`config.mk`:
```
export PLATFORM = asap7
export DESIGN_NAME = toy_loop_datapath
export DESIGN_NICKNAME = d
export VERILOG_FILES = /design/src/rtl/toy_loop_datapath.sv
export SDC_FILE = /design/constraint.sdc
export NUM_CORES = 1
export LEC_CHECK = 0
export BUFFER_PORTS_ARGS = -buffer_cell BUFx2_ASAP7_75t_R
export CAP_MARGIN = 0
export CELL_PAD_IN_SITES_DETAIL_PLACEMENT = 0
export CELL_PAD_IN_SITES_GLOBAL_PLACEMENT = 1
export CORE_MARGIN = 1.5
export CORE_UTILIZATION = 40
export CORNER = BC
export DETAILED_ROUTE_END_ITERATION = 12
export GPL_TIMING_DRIVEN = 1
export PLACE_DENSITY = 0.82
export SETUP_SLACK_MARGIN = 50.0
export SYNTH_ARGS = -nofsm -noshare
export SYNTH_HDL_FRONTEND = slang
export SYNTH_SLANG_ARGS = --single-unit
```
`constraint.sdc`:
```
# times in ps, capacitances in fF
create_clock -name clk -period 571 [get_ports clk]
set_input_delay 28.55 -clock clk [delete_from_list [all_inputs] [get_ports clk]]
set_output_delay 28.55 -clock clk [all_outputs]
set_load 10 [all_outputs]
```
`src/rtl/toy_loop_datapath.sv`:
```
// rtl/toy_loop_datapath.sv - loop-body datapath: indexed RAM walk, accumulate, publish sum
// Optional TOY_ACC_SATURATE_EN: accumulator saturates instead of wrapping.
module toy_loop_datapath #(
  parameter int ADDR_W = 8,
  parameter int DATA_W = 16,
  parameter int ACC_W  = 32
) (
  input  logic              clk,
  input  logic              reset,
  input  logic              start,
  input  logic              fsm_stall,
  input  logic [ADDR_W:0]   loop_bound,
  input  logic              is_STATE_0,
  input  logic              is_STATE_1,
  input  logic              is_STATE_2,
  input  logic              is_STATE_3,
  input  logic              is_STATE_4,
  output logic [ADDR_W-1:0] mem_address_a,
  output logic              mem_enable_a,
  input  logic [DATA_W-1:0] mem_readdata_a,
  output logic              BB_1_EXIT,
  output logic [ACC_W-1:0]  return_val
);

  localparam int IW = ADDR_W + 1;

  logic [IW-1:0]     idx;
  logic [IW-1:0]     bound_q;
  logic [ACC_W-1:0]  acc;
  logic [DATA_W-1:0] mem_q;
  logic [ACC_W-1:0]  acc_sum;
  logic              idx_last;

`ifdef TOY_ACC_SATURATE_EN
  logic [ACC_W:0] sum_wide;
  always_comb begin
    sum_wide = {1'b0, acc} + (ACC_W+1)'(mem_q);
    acc_sum  = sum_wide[ACC_W] ? {ACC_W{1'b1}} : sum_wide[ACC_W-1:0];
  end
`else
  always_comb begin
    acc_sum = acc + ACC_W'(mem_q);
  end
`endif

  // One extra bit keeps idx+1 from wrapping before the compare.
  assign idx_last      = ({1'b0, idx} + 1'b1) >= {1'b0, bound_q};
  assign mem_address_a = idx[ADDR_W-1:0];
  assign mem_enable_a  = is_STATE_1 & ~fsm_stall & ~reset;
  assign BB_1_EXIT     = is_STATE_3 & idx_last & ~reset;

  always_ff @(posedge clk) begin
    if (reset) begin
      idx        <= '0;
      acc        <= '0;
      mem_q      <= '0;
      bound_q    <= IW'(1);
      return_val <= '0;
    end else if (!fsm_stall) begin
      if (is_STATE_0) begin
        if (start) begin
          idx     <= '0;
          acc     <= '0;
          bound_q <= (loop_bound == '0) ? IW'(1) : loop_bound;
        end
      end else if (is_STATE_1) begin
        // Read issued combinationally; nothing to register yet.
      end else if (is_STATE_2) begin
        mem_q <= mem_readdata_a;
      end else if (is_STATE_3) begin
        acc <= acc_sum;
        idx <= idx + 1'b1;
      end else if (is_STATE_4) begin
        return_val <= acc;
      end
    end
  end

endmodule

```
Word-level counts from Yosys, hierarchy flattened --
Cells that the tools add are included. Widths: inputs -> output; s select.
Operators by class: $add $sub $neg 3, order comparisons 1, equal/unequal tests 3, multiplexer cells 11, bitwise gates (word level) 10, reduce and logical (&&, ||, !) cells 6
Operator list (number):
- $mux 32 | 5
- $mux 9 | 6
- $add 32x16->32 | 1
- $add 9x1->10 const B | 1
- $ge 10x9->1 | 1
- $add 9x1->9 const B | 1
- $logic_not 9->1 | 1
- $ne 2x2->1 const B | 3
- $not 1->1 | 6
- $reduce_and 6->1 | 1
- $reduce_and 5->1 | 1
- $and 1x1->1 | 4
- $reduce_and 4->1 | 1
- $reduce_and 3->1 | 1
- $reduce_bool 2->1 | 1
Storage, ports and cells: register bits after elaboration 98, input port bits 34, output and inout bits 42, word-level logic and storage cells 39

Longest topological paths before layout --
Gate-level depths: netlist of run 1.
depth in word-level cells 5, mapped depth 10, gate-level depth less buffers 9

Worst setup path after synthesis of run 1 --
No wires, ideal clock.
path type register to output, from register idx[0], to output port BB_1_EXIT, data arrival time 260.1 ps, data required time 542.4 ps, slack 282.4 ps, stages on the path, launching flop included 10, buffers on the path 1, cell sequence DFFHQNx1 BUFx3 OR5x1 OR3x1 NOR2x1 FAx1 INVx1 OA211x2 AO21x1 AND4x1
Between the ends: cells in the longest elaborated chain, start to end 4
RTL lines:
- start, declared | line 27 | logic [IW-1:0] idx;
- start signal, assigned | line 72 | idx <= idx + 1'b1;
- $add 9x1->10 | line 47 | assign idx_last = ({1'b0, idx} + 1'b1) >= {1'b0, bound_q};
- $ge 10x9->1 | line 47
- $and 1x1->1 (2 in a row) | line 50 | assign BB_1_EXIT = is_STATE_3 & idx_last & ~reset;
- end, declared | line 21 | output logic BB_1_EXIT,
No other way between the ends.

Final worst setup path of run 1 --
Ends and elaborated chain as after synthesis.

==> flow_summary_export.csv, run 1 <==
group,metric,value,unit
cells_and_area,syn_to_final_growth,8.42,%
floorplan,start_util,41.0,%
cells_and_area,diodes,0,
critical_path,endpoint_kind,"output port",
placed_design,post-place-ws,267,ps
routing,drt_wl_total,1.82,mm
placed_design,hpwl,1.34,mm
sta,worst_pin_slew,274,ps
sta,setup_viol,0,
run,maxCapViolCount,0,
sta,grt_setup_unrepaired,"false",
critical_path,critPathMaxStageDelay,54,ps
sta,slew_viol_final,0,
global_route,first_global_vias,5922,
floorplan,row_count,55,
sta,period_minus_slack,361,ps
pwr,swShare,26.3,%
floorplan,die_h,18.2,um
yosys,synthTopCellsByCount,"INVx1, DFFHQNx1, NAND2x1",
clocking,root_buffer,"BUFx4",
floorplan,ios,76,
routing,ant_nets,0,
run_status,outcome,"finished clean",
placed_design,portBuffers,75,
yosys,synth_nets,788,
pwr,power,0.000489,W
critical_path,cp_max_fo,7,
yosys,yosysWarningCount,1,
sta,relSlewSlack,14.5,%
clocking,clkTransAtPathRegs,23,ps
clocking,cts_buffers,9,
sta,finClkSkew,4.69,ps
sta,fin_ws,210,ps
clocking,insertion_delay,51,ps
cells_and_area,nets,842,
global_route,grt_pass1_wl,2.90,mm
yosys,syn_inst,752,
yosys,avgSynthCellArea,0.122,sq um
pwr,p_int,0.000360,W
yosys,async_flop_share,0,%
yosys,synth.distinct_cells,45,
yosys,yosysTopAreaCell,"DFFHQNx1",
routing,dr_wl_m3,834,um
global_route,gr-total-overflow,0,
sta,period_share,63.3,%
routing,vias,6549,
pwr,power.static_leakage,65.0,nW
yosys,synth_area,92.1,sq um
critical_path,cp.required,542,ps
pwr,pwr_density_cell,4890,nW/um^2
clocking,cts_tree,"done",
routing,wire_per_inst,1.98,um
critical_path,critPathSlowestCell,"DFFHQNx1",
global_route,grt_max_degree,65,
yosys,ys_seq_elements,98,
pwr,p_seq_share,55.0,%
yosys,seq_area_frac_synth,31.0,%
floorplan,dieArea,330,sq um
routing,drtIter0Drc,127,
routing,remaining_drc_errors,0,
clocking,hold_buffers,24,
pwr,worst_ir_drop_vdd,1750,uV
sta,tns,0,ps
routing,viasPerCell,7.11,
routing,wl_m2,788,um
global_route,grt.total_usage,6.71,%
critical_path,cp-start-kind,"flop",
pwr,combPwrFrac,10.9,%
clocking,cts_htree_levels,3,
critical_path,arrival,333,ps
worst_hold_path,hold_path_class,"primary input to flop",
sta,hold_viol,0,
clocking,post_cts_resized,0,
routing,dr.pass1.iters,4,
floorplan,coreArea,225,sq um
critical_path,crit_chain,"OR5x1 > OR3x1 > NOR2x1 > FAx1 > INVx1 > OA211x2 > AO21x1 > AND4x1 > BUFx2",
sta,fmax,2770,MHz
yosys,synth_flop_cell,"DFFHQNx1",
cells_and_area,layout-drive-gt1-share,39.6,%
pwr,power_switching,0.000128,W
yosys,synth_top_area_share,31.0,%
clocking,cts.sinks,98,
routing,routed-wl-m4,143,um
yosys,yosysMostFrequentCell,"INVx1",
yosys,synthTopCellsByArea,"DFFHQNx1, OA211x2, NAND2x1",
critical_path,critPathKind,"flop to output port",
pwr,clockPowerShare,34.1,%
clocking,cts_max_path_buffers,2,
placed_design,finalWeightedCongestion,0.555,
floorplan,die_x,18.2,um
clocking,cts_setup_buffers,0,
final cells by class:
type | count | area (sq um)
clock buffer | 12 | 1.55
clock inverter | 4 | 0.569
fill | 1162 | 125
inverter | 102 | 4.46
multi-input combinational | 495 | 54.2
sequential | 98 | 28.6
tap | 110 | 3.21
timing repair buffer | 100 | 7.30
sequential cells by signal (all words and copies together), names as in the netlist:
signal      count
acc            32
mem_q          16
bound_q         9
return_val     32
idx             9
metal layers:
metal	up-vias	track usage, %	share of wire [%]
M4	47	1.93	7.9
M6	0	0	0
M5	0	1.56	3.0
M3	303	12.7	46
M2	3544	16.5	43
M7	-	0	0
M1	2655	-	-
power groups by stage:
stage | Clock [W] | Combinational [W] | Sequential [W]
floorplan | 0 | 0.0000442 | 0.000276
global placement | 0 | 0.0000497 | 0.000279
detailed placement | 0 | 0.0000498 | 0.000279
CTS | 0.000169 | 0.0000535 | 0.000269
global route | 0.000177 | 0.0000559 | 0.000269
finish | 0.000166 | 0.0000535 | 0.000269
stage by stage:
stage | cell area, sq um | std cells | hold slack [ps] | util, %
2_1_floorplan | 92.1 | 752 | 39.6 | -
3_3_place_gp | 96.0 | 881 | 42.9 | 42.8
3_5_place_dp | 96.0 | 881 | 43.7 | 42.8
4_1_cts | 99.9 | 921 | 5.06 | 44.5
5_1_grt | 99.9 | 921 | 3.56 | 44.5
6_report | 99.9 | 921 | 6.72 | 44.5
worst paths after layout:
kind                               from                    end  slack [ps]  depth (start not counted)
hold reg to reg    acc[17]$_SDFFE_PP0P_   acc[17]$_SDFFE_PP0P_          45                          1
setup / recovery    idx[0]$_SDFFE_PP0P_              BB_1_EXIT         210                          9
hold / removal        mem_readdata_a[9]  mem_q[9]$_SDFFE_PP0P_           7                          3
setup reg to reg  mem_q[1]$_SDFFE_PP0P_   acc[18]$_SDFFE_PP0P_         314                          9
cell usage in the layout (no fill, tap or decap), types with 2 or more instances in the layout:
cell,n
INVx1,102
BUFx2,100
DFFHQNx1,98
NAND2x1,77
OA211x2,68
OA21x2,34
OR3x1,31
NOR2x1,30
AO21x1,30
AND3x1,28
AND2x2,25
OR4x1,24
XNOR2x2,21
AOI21x1,19
OR2x2,16
BUFx4,9
MAJx2,7
XNOR2x1,7
OA22x2,6
OAI21x1,6
XOR2x2,6
AO31x2,6
OR5x1,5
AO221x1,5
AND4x1,5
NOR3x1,4
XOR2x1,4
AO32x1,3
AO211x2,3
AOI211x1,3
AND5x1,3
AND3x2,3
NAND3x1,2
OAI22x1,2
OR3x2,2
AO221x2,2
FAx1,2
INVx3,2
kinds of logic (layout without fill, tap and decap cells):
logic type	Yosys count	in the layout	synth area share [%]
AOI/OAI and AO/OA	191	191	24.8
xor gates and xnor gates	38	38	6.79
adders and majority gates	9	9	1.44
buffers and inverters	159	218	10.1
DFF	98	98	31.0
and+or+nand+nor	257	257	25.8
critical path: cells and delay by family (launching register included):
family / cells / cell delay (ps)
simple gates: 4 / 125
flops: 1 / 54
fa+ha+maj: 1 / 34
buf+inv: 2 / 35
compound gates: 2 / 32
Power figures use the tool's default switching activity.
==> run 2: changes to the inputs <==
clock period = 350 ps   (was 571 ps; I/O delays follow)
==> run 2 against run 1 <==
  * Flip-flop and latch count unchanged
  * Combinational power increased by 77%
  * Routed wire length up 2.5%
  * Non-clock buffer count grew 38
  * Global-route usage is 0.15 points higher
  * Register-to-register slack got worse by 220 ps
==> flow_summary_export.csv, run 2 (synthesized netlist as in run 1, its figures left out) <==
group,metric,value,unit
routing,wire_per_inst,1.95,um
routing,remaining_drc_errors,0,
worst_hold_path,hold_path_class,"primary input to flop",
global_route,grt_pass1_wl,2.95,mm
critical_path,crit_path_start,"idx[3]$_SDFFE_PP0P_",
placed_design,hpwl,1.36,mm
placed_design,portBuffers,75,
pwr,swShare,24.8,%
critical_path,r2r_end,"acc[18]$_SDFFE_PP0P_",
cells_and_area,layout-drive-gt1-share,42.6,%
cells_and_area,layout_commonest_cell,"BUFx2",
worst_hold_path,min-delay-start,"mem_readdata_a[7]",
cells_and_area,reg_top3,"acc (32), return_val (32), mem_q (16)",
sta,tns,0,ps
pwr,clockPowerShare,37.8,%
sta,period_share,87.6,%
clocking,cts_buffers,9,
clocking,cts.sinks,98,
pwr,combPwrFrac,11.1,%
pwr,p_int,0.000644,W
sta,relSlewSlack,35.7,%
sta,period_minus_slack,307,ps
pwr,power.static_leakage,68.5,nW
critical_path,cp-start-kind,"flop",
floorplan,die_h,18.2,um
critical_path,arrival,289,ps
critical_path,reg2regPathDepth,9,
worst_hold_path,hold_depth,4,
floorplan,start_util,41.0,%
routing,vias,6787,
critical_path,cp.required,333,ps
global_route,first_global_vias,6039,
global_route,gr-total-overflow,0,
cells_and_area,layout_common_cells,"BUFx2, INVx1, DFFHQNx1, NAND2x1, OA211x2",
pwr,pwr_density_cell,8280,nW/um^2
pwr,power_switching,0.000213,W
cells_and_area,nets,880,
floorplan,row_count,55,
routing,viasPerCell,7.08,
critical_path,critPathKind,"flop to output port",
floorplan,dieArea,330,sq um
routing,drtIter0Drc,167,
sta,slew_viol_final,0,
global_route,grt.total_usage,6.86,%
clocking,insertion_delay,52,ps
critical_path,r2r_slack,94,ps
sta,hold_viol,0,
global_route,grt_max_degree,52,
clocking,cts_tree,"done",
routing,dr.pass1.iters,4,
critical_path,crit_chain,"OR5x1 > OR3x2 > NOR2x2 > FAx1 > INVx1 > OA211x2 > AO21x1 > AND4x1 > BUFx6f",
floorplan,die_x,18.2,um
run,maxCapViolCount,0,
pwr,worst_ir_drop_vdd,3060,uV
worst_hold_path,whs_endpoint,"mem_q[7]$_SDFFE_PP0P_",
sta,setup_viol,0,
critical_path,critPathSlowestCell,"DFFHQNx1",
critical_path,endpoint_kind,"output port",
floorplan,ios,76,
sta,finClkSkew,4.25,ps
cells_and_area,syn_to_final_growth,12.4,%
sta,grt_setup_unrepaired,"true",
sta,worst_pin_slew,206,ps
placed_design,finalWeightedCongestion,0.555,
clocking,cts_htree_levels,3,
pwr,power,0.000857,W
floorplan,coreArea,225,sq um
clocking,root_buffer,"BUFx4",
critical_path,cp_max_fo,4,
critical_path,critPathMaxStageDelay,46,ps
cells_and_area,diodes,0,
routing,drt_wl_total,1.87,mm
clocking,cts_max_path_buffers,2,
clocking,clkTransAtPathRegs,24,ps
routing,ant_nets,0,
sta,fmax,3260,MHz
run_status,outcome,"finished clean",
pwr,p_seq_share,51.2,%
critical_path,r2r_start,"mem_q[0]$_SDFFE_PP0P_",
[run 2: how the worst max path moves through the flow]
| stage | to | slack, ps | cells past startpoint |
|---|---|---|---|
| floorplan | BB_1_EXIT | 72 | 9 |
| global placement | BB_1_EXIT | 60 | 9 |
| detailed placement | BB_1_EXIT | 59 | 9 |
| CTS | BB_1_EXIT | 41 | 10 |
| global route | BB_1_EXIT | 33 | 9 |
| finish | BB_1_EXIT | 43 | 9 |
[run 2: layer usage]
| layer | vias up | wire length [um] | GRT usage [%] |
|---|---|---|---|
| M2 | 3684 | 801 | 16.8 |
| M1 | 2726 | - | - |
| M7 | - | 0 | 0 |
| M5 | 0 | 48 | 1.51 |
| M4 | 53 | 143 | 1.91 |
| M3 | 324 | 873 | 13.2 |
| M6 | 0 | 0 | 0 |
[run 2: cell type report]
class                           instances  area [sq um]
Fill cell                            1177           121
Clock buffer                           14          2.17
Multi-Input combinational cell        495          54.3
Clock inverter                          2         0.423
Tap cell                              110          3.21
Inverter                              102          4.46
Sequential cell                        98          28.6
Timing Repair Buffer                  138          10.4
[run 2: power groups by stage]
stage / logic (W) / registers, W / clock network, W
global route: 0.0000991 / 0.000439 / 0.000340
floorplan: 0.0000720 / 0.000451 / 0
finish: 0.0000948 / 0.000439 / 0.000323
global placement: 0.0000821 / 0.000456 / 0
CTS: 0.0000952 / 0.000438 / 0.000328
detailed placement: 0.0000822 / 0.000456 / 0
[run 2: critical path, delay by kind of cell, from the launching register on]
kind                     cells  cell delay (ps)
adder cells (fa/ha/maj)      1               29
AND/OR/NAND/NOR              4              102
AO/OA/AOI/OAI                2               32
flip-flops                   1               46
buffers and inverters        2               26
[run 2: per-stage QoR]
step                cell area, sq um  instances  hold slack [ps]  setup slack (ps)  utilization (%)
detailed placement              96.5        886             40.0              59.1             43.0
CTS                              103        956             5.69              41.4             46.0
floorplan                       92.1        752             28.6              72.4                -
finish                           104        959             6.96              43.3             46.1
global route                     104        959             4.80              33.2             46.1
global placement                96.5        886             39.9              59.9             43.0
[run 2: timing repair]
item | CTS | global route
endpoints found under the hold margin | 27 | 0
gates cloned | 0 | 0
hold buffers | 50 | 0
resized for setup | 6 | 0
endpoints found under the setup margin | 1 | 1
pin swaps | 4 | 4
setup buffers | 4 | 3
==> run 3: changes to the inputs <==
ABC_AREA = 1   (was unset)
ABC_CLOCK_PERIOD_IN_PS = 350   (was unset)
CELL_PAD_IN_SITES_DETAIL_PLACEMENT = unset   (was 0)
CELL_PAD_IN_SITES_GLOBAL_PLACEMENT = unset   (was 1)
PLACE_DENSITY = 0.7   (was 0.82)
==> run 3 against run 2 <==
  * Power grew 1.8%
  * Critical endpoint unchanged
  * Clock skew shrank 0.090 ps
  * Hold slack lost 4.2 ps
  * Non-clock buffer count grew 4
  * Largest cell class unchanged
  * Highest routed layer unchanged
  * Global-route usage shrank 0.15 points
  * Fmax grew 7.3%
==> flow_summary_export.csv, run 3 <==
group,metric,value,unit
floorplan,start_util,41.2,%
global_route,grt_max_degree,33,
clocking,clkTransAtPathRegs,24,ps
sta,fmax,3500,MHz
yosys,synthTopCellsByCount,"NAND2x1, INVx1, DFFHQNx1",
floorplan,ios,76,
cells_and_area,nets,957,
critical_path,cp.required,333,ps
worst_hold_path,hold_path_class,"primary input to flop",
yosys,synth.distinct_cells,35,
routing,drt_wl_total,1.89,mm
clocking,cts.sinks,98,
yosys,syn_inst,815,
clocking,cts_max_path_buffers,2,
critical_path,critPathCapture,"BB_1_EXIT",
floorplan,die_x,18.5,um
pwr,power.static_leakage,69.1,nW
global_route,grt.total_usage,6.71,%
run,maxCapViolCount,0,
placed_design,hpwl,1.49,mm
critical_path,critPathKind,"flop to output port",
cells_and_area,layout_commonest_cell,"NAND2x1",
critical_path,reg2regPathDepth,11,
sta,worst_pin_slew,125,ps
critical_path,cp_max_fo,3,
floorplan,row_count,56,
critical_path,endpoint_kind,"output port",
worst_hold_path,min-delay-start,"reset",
pwr,power,0.000872,W
sta,tns,0,ps
critical_path,arrival,268,ps
global_route,grt_pass1_wl,3.05,mm
global_route,m3_usage,13.1,%
global_route,m4_usage,1.68,%
pwr,pwr_density_cell,8030,nW/um^2
run_status,outcome,"finished clean",
cells_and_area,layout_common_cells,"NAND2x1, INVx1, BUFx2, DFFHQNx1, NOR2x1",
routing,vias,6828,
floorplan,die_h,18.5,um
clocking,cts_buffers,9,
cells_and_area,layout-drive-gt1-share,33.8,%
critical_path,r2r_start,"mem_q[1]$_SDFFE_PP0P_",
yosys,ys_seq_elements,98,
critical_path,cp-start-kind,"flop",
yosys,synth_flop_cell,"DFFHQNx1",
yosys,async_flop_share,0,%
yosys,synthTopCellsByArea,"DFFHQNx1, NAND2x1, AOI21x1",
yosys,yosysMostFrequentCell,"NAND2x1",
routing,dr.pass1.iters,4,
cells_and_area,syn_to_final_growth,12.9,%
yosys,yosysTopAreaCell,"DFFHQNx1",
yosys,yosysWarningCount,1,
yosys,synth_top_area_share,29.7,%
sta,period_share,81.7,%
sta,setup_viol,0,
clocking,root_buffer,"BUFx4",
clocking,insertion_delay,51,ps
global_route,grt_most_used_layer,"M2",
critical_path,r2r_slack,96,ps
clocking,cts_htree_levels,3,
floorplan,coreArea,234,sq um
yosys,synth_nets,851,
placed_design,portBuffers,75,
sta,period_minus_slack,286,ps
floorplan,dieArea,343,sq um
sta,slew_viol_final,0,
critical_path,crit_path_start,"idx[1]$_SDFFE_PP0P_",
yosys,avgSynthCellArea,0.118,sq um
global_route,m2_usage,16.3,%
pwr,worst_ir_drop_vdd,2860,uV
clocking,cts_tree,"done",
routing,ant_nets,0,
sta,hold_viol,0,
yosys,seq_area_frac_synth,29.7,%
yosys,synth_area,96.2,sq um
global_route,gr-total-overflow,0,
sta,finClkSkew,4.16,ps
routing,viasPerCell,6.58,
routing,remaining_drc_errors,0,
placed_design,finalWeightedCongestion,0.557,
routing,wire_per_inst,1.82,um
cells_and_area,diodes,0,
cells_and_area,reg_top3,"acc (32), return_val (32), mem_q (16)",
critical_path,r2r_end,"acc[17]$_SDFFE_PP0P_",
sta,relSlewSlack,60.8,%
global_route,first_global_vias,6394,
routing,drtIter0Drc,116,
sta,grt_setup_unrepaired,"false",
[run 3: cells by family (layout without fill, tap and decap cells)]
group,Yosys count,after routing,share of synthesized area [%]
AO/OA/AOI/OAI,219,219,26.1
buffers and inverters,177,288,10.2
flip-flops,98,98,29.7
XOR/XNOR,31,31,5.17
AND/OR/NAND/NOR,283,283,27.6
adder cells (fa/ha/maj),7,7,1.11
[run 3: worst min-delay path by stage]
| stage | end | slack (ps) | cells after the start |
|---|---|---|---|
| after CTS | acc[4]$_SDFFE_PP0P_ | 3 | 3 |
| after floorplan | bound_q[1]$_SDFFE_PP0P_ | 23 | 1 |
| after global placement | bound_q[1]$_SDFFE_PP0P_ | 36 | 2 |
| after global routing | bound_q[1]$_SDFFE_PP0P_ | 2 | 4 |
| after detailed placement | bound_q[1]$_SDFFE_PP0P_ | 36 | 2 |
| final | acc[5]$_SDFFE_PP0P_ | 3 | 3 |
[run 3: through the flow]
| stage | util, % | setup slack [ps] | hold slack [ps] | cell area (sq um) | instances |
|---|---|---|---|---|---|
| final | 46.5 | 64.1 | 2.81 | 109 | 1038 |
| after global routing | 46.5 | 49.8 | 1.80 | 109 | 1038 |
| after CTS | 46.3 | 52.4 | 2.82 | 108 | 1034 |
| after detailed placement | 43.5 | 83.5 | 35.8 | 101 | 962 |
| after global placement | 43.5 | 85.4 | 36.0 | 101 | 962 |
| after floorplan | - | 97.2 | 23.1 | 96.2 | 815 |
[run 3: cell type report]
| class | count | area, sq um |
|---|---|---|
| flip-flops and latches | 98 | 28.6 |
| clock inverters | 3 | 0.248 |
| repair buffers | 142 | 10.6 |
| fillers | 1249 | 125 |
| well taps | 112 | 3.27 |
| clock buffers | 13 | 2.26 |
| inverters | 130 | 5.76 |
| multi-input cells | 540 | 57.8 |
[run 3: routing by layer]
layer  vias to the layer above  share of wire (%)  routed length (um)
M5                           0                2.2                  42
M3                         277                 47                 893
M7                           -                  0                   0
M1                        2825                  -                   -
M2                        3686                 43                 820
M6                           0                  0                   0
M4                          40                7.1                 134
[run 3: timing repair]
action	in CTS	in global routing
hold buffers	52	0
endpoints found under the setup margin	1	1
endpoints found under the hold margin	38	0
gates resized for setup	4	1
setup buffers	4	4
pin swaps	2	4
cloned	0	0
[run 3: where the power goes]
group / internal (W) / total, W / switching, W
logic: 0.0000459 / 0.000103 / 0.0000566
clock network: 0.000181 / 0.000331 / 0.000150
registers: 0.000429 / 0.000439 / 0.00000997
total: 0.000656 / 0.000872 / 0.000216
[run 3: worst max-delay path, stage by stage (launching register included)]
cell and delay (ps):
DFFHQNx1 47, NOR2x2 14, NAND2x2 12, NOR2x1 11, NAND2x1 19, NOR2x2 13, FAx1 38, AOI21x1 20
AOI21x1 12, AOI21x1 11, BUFx6f 18
